===== src/rtl/alu_result_demux_pkg.sv =====
// Shared ALU definitions: result/operand destination select encodings.
package alu_result_demux_pkg;

  typedef enum logic [1:0] {
    SEL_A   = 2'b00,
    SEL_B   = 2'b01,
    SEL_C   = 2'b10,
    SEL_ILL = 2'b11
  } alu_sel_e;

  function automatic logic sel_legal(input logic [1:0] sel);
    return sel != SEL_ILL;
  endfunction

endpackage


===== src/rtl/alu_result_demux_fifo.sv =====
// result_fifo: circular buffer of {sel,data} entries with occupancy count.
module result_fifo #(
  parameter int unsigned W     = 10,
  parameter int unsigned DEPTH = 2
) (
  input  logic                         clk,
  input  logic                         rst_n,
  input  logic                         push,
  input  logic                         pop,
  input  logic [W-1:0]                 wr_data,
  output logic [W-1:0]                 rd_data,
  output logic                         full,
  output logic                         empty,
  output logic [$clog2(DEPTH+1)-1:0]   count
);

  localparam int unsigned AW = $clog2(DEPTH);
  localparam int unsigned CW = $clog2(DEPTH+1);

  logic [W-1:0]  mem [DEPTH];
  logic [AW-1:0] wptr;
  logic [AW-1:0] rptr;
  logic          do_push;
  logic          do_pop;

  assign full    = (count == CW'(DEPTH));
  assign empty   = (count == '0);
  assign do_push = push && !full;
  assign do_pop  = pop && !empty;
  assign rd_data = mem[rptr];

  // Storage is not reset: entries are only observed through count.
  always_ff @(posedge clk) begin
    if (do_push) mem[wptr] <= wr_data;
  end

  // DEPTH is a power of two, so pointers wrap by natural overflow.
  always_ff @(posedge clk or negedge rst_n) begin
    if (!rst_n) begin
      wptr  <= '0;
      rptr  <= '0;
      count <= '0;
    end else begin
      if (do_push) wptr <= wptr + AW'(1);
      if (do_pop)  rptr <= rptr + AW'(1);
      unique case ({do_push, do_pop})
        2'b10:   count <= count + CW'(1);
        2'b01:   count <= count - CW'(1);
        default: count <= count;
      endcase
    end
  end

endmodule


===== src/rtl/alu_result_demux.sv =====
// Routes buffered ALU results to one of three destination channels, in order.
module alu_result_demux
  import alu_result_demux_pkg::*;
#(
  parameter int unsigned WIDTH = 8,
  parameter int unsigned DEPTH = 2
) (
  input  logic                       clk,
  input  logic                       rst_n,
  input  logic                       in_valid,
  output logic                       in_ready,
  input  logic signed [WIDTH-1:0]    in_data,
  input  logic [1:0]                 in_sel,
  output logic signed [WIDTH-1:0]    a_data,
  output logic signed [WIDTH-1:0]    b_data,
  output logic signed [WIDTH-1:0]    c_data,
  output logic                       a_valid,
  output logic                       b_valid,
  output logic                       c_valid,
  input  logic                       a_ready,
  input  logic                       b_ready,
  input  logic                       c_ready,
  output logic                       err,
  input  logic                       err_clr,
  output logic [$clog2(DEPTH+1)-1:0] count
);

  logic                    accept;
  logic                    push;
  logic                    pop;
  logic                    full;
  logic                    empty;
  logic [WIDTH+1:0]        head;
  logic [1:0]              head_sel;
  logic signed [WIDTH-1:0] head_data;

  assign in_ready  = !full;
  assign accept    = in_valid && in_ready;
  assign push      = accept && sel_legal(in_sel);
  assign head_sel  = head[WIDTH+1:WIDTH];
  assign head_data = head[WIDTH-1:0];

  result_fifo #(
    .W     (WIDTH + 2),
    .DEPTH (DEPTH)
  ) u_fifo (
    .clk     (clk),
    .rst_n   (rst_n),
    .push    (push),
    .pop     (pop),
    .wr_data ({in_sel, in_data}),
    .rd_data (head),
    .full    (full),
    .empty   (empty),
    .count   (count)
  );

  always_comb begin
    a_valid = !empty && (head_sel == SEL_A);
    b_valid = !empty && (head_sel == SEL_B);
    c_valid = !empty && (head_sel == SEL_C);
    a_data  = a_valid ? head_data : '0;
    b_data  = b_valid ? head_data : '0;
    c_data  = c_valid ? head_data : '0;
    pop     = (a_valid && a_ready) || (b_valid && b_ready) || (c_valid && c_ready);
  end

  // A new illegal accept wins over a simultaneous clear.
  always_ff @(posedge clk or negedge rst_n) begin
    if (!rst_n) begin
      err <= 1'b0;
    end else if (accept && !sel_legal(in_sel)) begin
      err <= 1'b1;
    end else if (err_clr) begin
      err <= 1'b0;
    end
  end

endmodule


===== config.mk =====
export PLATFORM = ihp-sg13g2
export DESIGN_NAME = alu_result_demux
export DESIGN_NICKNAME = d
export VERILOG_FILES = /design/src/rtl/alu_result_demux_pkg.sv /design/src/rtl/alu_result_demux_fifo.sv /design/src/rtl/alu_result_demux.sv
export SDC_FILE = /design/constraint.sdc
export NUM_CORES = 1
export LEC_CHECK = 0
export BUFFER_PORTS_ARGS = -buffer_cell sg13g2_buf_2
export CELL_PAD_IN_SITES_DETAIL_PLACEMENT = 1
export CELL_PAD_IN_SITES_GLOBAL_PLACEMENT = 1
export CORE_MARGIN = 30
export CORE_UTILIZATION = 35
export CTS_CLUSTER_DIAMETER = 30
export DETAILED_ROUTE_END_ITERATION = 16
export PLACE_DENSITY_LB_ADDON = 0.1
export SYNTH_ARGS = -nofsm -noshare
export SYNTH_HDL_FRONTEND = slang
export SYNTH_SLANG_ARGS = --single-unit

===== constraint.sdc =====
create_clock -name clk -period 1 [get_ports clk]
set_input_delay 0.2 -clock clk [delete_from_list [all_inputs] [get_ports clk]]
set_output_delay 0.2 -clock clk [all_outputs]
set_load 0.05 [all_outputs]

**Word level (Yosys, flattened, before mapping)**

Memories as Yosys holds them, arrays and structs flattened.
Index checks and enable logic that the tools add are counted.

- Add/subtract/negate cells: 4
- Eq/ne operators: 6
- Mux-type cells: 8
- Reductions and logical operators: 20

Operator list:

| operator | count |
|---|---|
| 2-to-1 mux 8 bit | 3 |
| logical AND 1 bit | 11 |
| == test 2 bit, second input constant | 3 |
| == test 2 x 1 -> 1 bit, second input constant | 2 |
| logical NOT 2 bit | 2 |
| 2-to-1 mux 1 bit | 4 |
| case mux 2 bit (2 select lines) | 1 |
| nonzero test 2 bit | 2 |
| logical NOT 1 bit | 3 |
| adder 1 bit, second input constant | 2 |
| adder 2 x 1 -> 2 bit, second input constant | 1 |
| logical OR 1 bit | 2 |
| inequality test 2 bit, second input constant | 1 |
| subtractor 2 x 1 -> 2 bit, second input constant | 1 |

- Flip-flop bits (word level): 5
- Memory bits (writable): 20
- Bits of input ports: 17
- Output and inout port bits: 31
- Logic and storage cells: 43
- Memories: 1

Memory list:

| name | words | width | read ports | clocked after memory_dff | write ports | line | source |
|---|---|---|---|---|---|---|---|
| u_fifo.mem | 2 | 10 | 1 | 0 | 1 | alu_result_demux_fifo.sv:20 | `logic [W-1:0] mem [DEPTH];` |

**Logic depth before layout (Yosys ltp)**

- Word-level depth: 9
- Depth in mapped cells: 6
- Depth with buffers taken out: 5

**By module**

Synthesis repeated with hierarchy kept, for this count alone.

- Cells, all modules: 122
- Area total of the unflattened synthesis: 2442.2 um^2

Modules (own cells, without submodules):

| module | times used | cells an instance | area an instance (um^2) | seq. area each (um^2) |
|---|---|---|---|---|
| result_fifo | 1 | 79 | 1994.0 | 1175.7 |
| alu_result_demux | 1 | 43 | 448.2 | 49.0 |

**Worst setup path before layout**

No wires, ideal clock.

- Kind: register -> output
- Start point: register u_fifo.count[0]
- End point: output port a_data[0]
- Arrival: 1.190 ns
- Setup slack: -0.390 ns
- Stages on the path, launching flop included: 4
- Buffers on the path: 0
- Path through: dfrbpq_1 > nor2_1 > nor3_2 > and2_1

- Word-level cells in the longest chain between the ends: 4

Ends and longest elaborated chain:

| element | line | source |
|---|---|---|
| from (decl) | alu_result_demux_fifo.sv:14 | `output logic [$clog2(DEPTH+1)-1:0] count` |
| from (signal assigned) | alu_result_demux_fifo.sv:47 | `2'b10: count <= count + CW'(1);` |
| from (signal assigned) | alu_result_demux_fifo.sv:48 | `2'b01: count <= count - CW'(1);` |
| from (signal assigned) | alu_result_demux_fifo.sv:49 | `default: count <= count;` |
| logical NOT 2 bit | alu_result_demux_fifo.sv:27 | `assign empty = (count == '0);` |
| logical NOT 1 bit | alu_result_demux.sv:59 | `a_valid = !empty && (head_sel == SEL_A);` |
| logical AND 1 bit | alu_result_demux.sv:59 |  |
| via a_valid | alu_result_demux.sv:17 | `output logic a_valid,` |
| 2-to-1 mux 8 bit | alu_result_demux.sv:62 | `a_data = a_valid ? head_data : '0;` |
| to (decl) | alu_result_demux.sv:14 | `output logic signed [WIDTH-1:0] a_data,` |

The timed path passes the listed nets, and every way through them passes these cells.

**Worst setup path after layout**

- Start point: register u_fifo.rptr
- End point: output port b_data[7]

- Word-level cells in the longest chain between the ends: 4

Ends and longest elaborated chain:

| element | line | source |
|---|---|---|
| from (decl) | alu_result_demux_fifo.sv:22 | `logic [AW-1:0] rptr;` |
| from (signal assigned) | alu_result_demux_fifo.sv:45 | `if (do_pop) rptr <= rptr + AW'(1);` |
| memory read (2 x 10 bit) * | n/a |  |
| == test 2 x 1 -> 1 bit | alu_result_demux.sv:60 | `b_valid = !empty && (head_sel == SEL_B);` |
| logical AND 1 bit | alu_result_demux.sv:60 |  |
| 2-to-1 mux 8 bit * | alu_result_demux.sv:63 | `b_data = b_valid ? head_data : '0;` |
| to (decl) | alu_result_demux.sv:15 | `output logic signed [WIDTH-1:0] b_data,` |

Every way passes the cells marked *; elsewhere a longest branch is shown, timed or not.

==> impl_metrics.csv <==
group,metric,value,unit
sta,setup_slack,-0.2892,ns
global_route,gr-total-overflow,0,
floorplan,dieArea,0.02020,mm^2
power_and_ir_drop,p_sw_frac,0.3368,
logic_synthesis,synth.distinct_cells,21,
place,portBuffers,47,
routing,dr.pass1.iters,4,
sta,holdWs,0.1412,ns
critical_path,required,0.80,ns
logic_synthesis,synth.most_common_cell,"mux2_1",
critical_path,r2r_start,"u_fifo.rptr",
clock_network,clockRootBuffer,"buf_4",
logic_synthesis,synth-warning-count,1,
sta,fanout_violations,0,
sta,drv_slew,0,
logic_synthesis,synth-main-ff-cell,"dfrbpq_1",
floorplan,die_x,142.1,um
sta,finalHoldViolations,0,
logic_synthesis,ys_seq_area_frac,0.5188,
finish,final_nets,238,
critical_path,reg2reg_depth,7,
floorplan,placementRows,21,
power_and_ir_drop,power,6.830,mW
min_path,min_from,"err_clr",
power_and_ir_drop,seqPwrFrac,0.323,
place,place.gp.congestion,0.5632,
critical_path,crit_chain,"nand2b_2 > o21ai_1 > nand2b_1 > buf_4 > nor2b_2 > buf_8",
critical_path,critPathSlowestCell,"dfrbpq_2",
clock_network,cts_buffers,5,
logic_synthesis,syn_area,0.002361,mm^2
power_and_ir_drop,power.switching,2.300,mW
floorplan,die_y,142.1,um
power_and_ir_drop,power.share.combinational,0.615,
finish,area_growth,62.87,%
critical_path,cp_slowest_stage_delay,0.22,ns
clock_network,path_clk_slew,0.05,ns
routing,metal2_length,3816,um
logic_synthesis,synthCells,120,
clock_network,holdBufCountCts,0,
global_route,grt_pass1_vias,1233,
power_and_ir_drop,leakagePower,183.9,nW
routing,post-route-drc-count,0,
logic_synthesis,synthTopCellsByArea,"dfrbpq_1, mux2_1, nor2b_1",
routing,highest_layer,"Metal4",
routing,final_antenna_net_count,0,
finish,antenna_cells,0,
run_status,violations,"setup timing",
routing,drtIter0Drc,67,
logic_synthesis,avgSynthCellArea,19.67,um^2
global_route,antenna_found_initial,0,
logic_synthesis,synth_area_leader_cell,"dfrbpq_1",
logic_synthesis,netlist.area_leader.share,0.5188,
clock_network,clock_latency,0.20,ns
critical_path,regToRegEndpoint,"u_fifo.count[1]",
floorplan,core_area,0.006477,mm^2
clock_network,cts_tree,"built",
routing,dr_total_vias,1146,
floorplan,initial_core_util,0.3644,
sta,rsz0062_at_grt,"true",
power_and_ir_drop,power_density,1777,mW/mm^2
clock_network,cts_sinks,25,
finish,drive_above_1_share,0.4820,
sta,skew,0.005385,ns
critical_path,cp.arrival,1.09,ns
global_route,grt_pass1_wl,9100,um
flow_run,drv_cap,0,
routing,wl,6474,um
sta,finalCritPeriodShare,1.289,
critical_path,start_kind,"flip-flop",
power_and_ir_drop,p_int,4.530,mW
clock_network,clock_path_buffers,2,
min_path,holdPathEnd,"err",
min_path,hold_class,"in -> reg",
global_route,grtUsageTotal,0.04210,
sta,clock.fmax,0.7757,GHz
power_and_ir_drop,pwr-share-clk,0.061,
global_route,grt_max_degree,8,
floorplan,ioPinCount,48,
critical_path,crit_path_end_kind,"output pin",
min_path,holdPathStages,2,
finish,fillCellCount,401,
critical_path,worstSetupPathType,"reg -> out",
routing,via_per_inst,5.162,
critical_path,cp_max_fo,5,
power_and_ir_drop,peakVddDrop,12.06,mV
sta,tightest_slew,0.2130,ns
run_status,outcome,"complete, but fails checks",
routing,routedWlPerCell,29.16,um
routing,routed-wl-metal4,5,um
place,post-dp-hpwl,5089,um
logic_synthesis,ys_seq_elements,25,
sta,relSlewSlack,0.9150,
logic_synthesis,synth_commonest_cells,"mux2_1, dfrbpq_1, nor2b_1, and2_1, nand2_1",
critical_path,rrSetupSlack,-0.14,ns
clock_network,h-tree-depth,2,
sta,setup_viol,30,
floorplan,taps,0,
routing,wl_metal3,2652,um
sta,min_period,1.289,ns
registers in the layout, summed over array words and instances (netlist names):
name	cells
u_fifo.mem	20
err	1
u_fifo.wptr	1
u_fifo.rptr	1
u_fifo.count	2
worst max-delay path by stage:
stage | from | to | slack [ns] | depth (start not counted)
floorplan | u_fifo.rptr | a_data[0] | -0.27 | 3
global placement | u_fifo.rptr | b_data[7] | -0.08 | 7
detailed placement | u_fifo.rptr | b_data[6] | -0.12 | 7
CTS | u_fifo.rptr | c_data[1] | -0.28 | 7
global route | u_fifo.rptr | b_data[3] | -0.39 | 6
finish | u_fifo.rptr | b_data[7] | -0.29 | 6
layout make-up:
cell class / count / area [um^2] / share of cell area
Sequential cell: 25 / 1230 / 0.3200
Multi-Input combinational cell: 87 / 1178 / 0.3063
Timing Repair Buffer: 78 / 1176 / 0.3058
Tie cell: 20 / 145.2 / 0.03775
Clock buffer: 5 / 72.58 / 0.01888
Inverter: 4 / 27.22 / 0.007079
Clock inverter: 3 / 16.33 / 0.004247
placed cells by master, fill, tap and decap left out, types with 3 or more instances in the layout:
master	instances
o21ai_1	3
and2_2	8
buf_8	32
nand3_1	4
nor2b_2	17
dfrbpq_2	3
dfrbpq_1	22
tiehi	20
nand2_1	6
mux2_1	29
buf_4	10
buf_2	28
inv_1	6
buf_1	13
nand4_1	3
logic make-up (layout without fill, tap and decap cells):
family,Yosys count,in the layout,synth area share
AND/OR/NAND/NOR,50,50,0.1906
multiplexers,30,30,0.2306
other,1,20,0.003075
XOR/XNOR,2,2,0.01230
flip-flops,25,25,0.5188
buffers and inverters,7,90,0.02306
AO/OA/AOI/OAI,5,5,0.02151
worst max-delay path, delay by kind of cell, from the launching register on:
kind	cells	cell delay [ns]
simple gates	3	0.32
compound gates	1	0.14
flops	1	0.22
buf+inv	2	0.22
stage by stage:
step | instances | cell area (um^2) | TNS, ns | worst slack (ns) | utilization
2_1_floorplan | 139 | 2584 | -8.771 | -0.2722 | -
5_1_grt | 222 | 3845 | -9.470 | -0.3862 | 0.5936
3_5_place_dp | 209 | 3177 | -2.676 | -0.1232 | 0.4905
3_3_place_gp | 209 | 3177 | -1.651 | -0.08398 | 0.4905
4_1_cts | 222 | 3736 | -7.555 | -0.2836 | 0.5768
6_report | 222 | 3845 | -7.439 | -0.2892 | 0.5936
power groups by stage:
stage | Sequential, mW | Combinational, mW | Clock [mW]
floorplan | 2.24 | 2.18 | 0
global placement | 2.20 | 3.05 | 0
detailed placement | 2.22 | 3.12 | 0
CTS | 2.20 | 3.96 | 0.430
global route | 2.25 | 4.43 | 0.466
finish | 2.21 | 4.20 | 0.419
routing by layer:
layer | vias to the layer above | global-route usage
Metal1 | 612 | -
Metal4 | 0 | 0
Metal2 | 530 | 0.1114
Metal3 | 4 | 0.06257
Metal5 | - | 0
timing repair:
| item | in CTS | in global routing |
|---|---|---|
| setup endpoints to repair | 35 | 51 |
| gates resized for setup | 68 | 19 |
| gates cloned | 0 | 0 |
| pin swaps | 7 | 7 |
| setup buffers | 5 | 3 |
No activity file was read; power rests on OpenSTA's default activity.
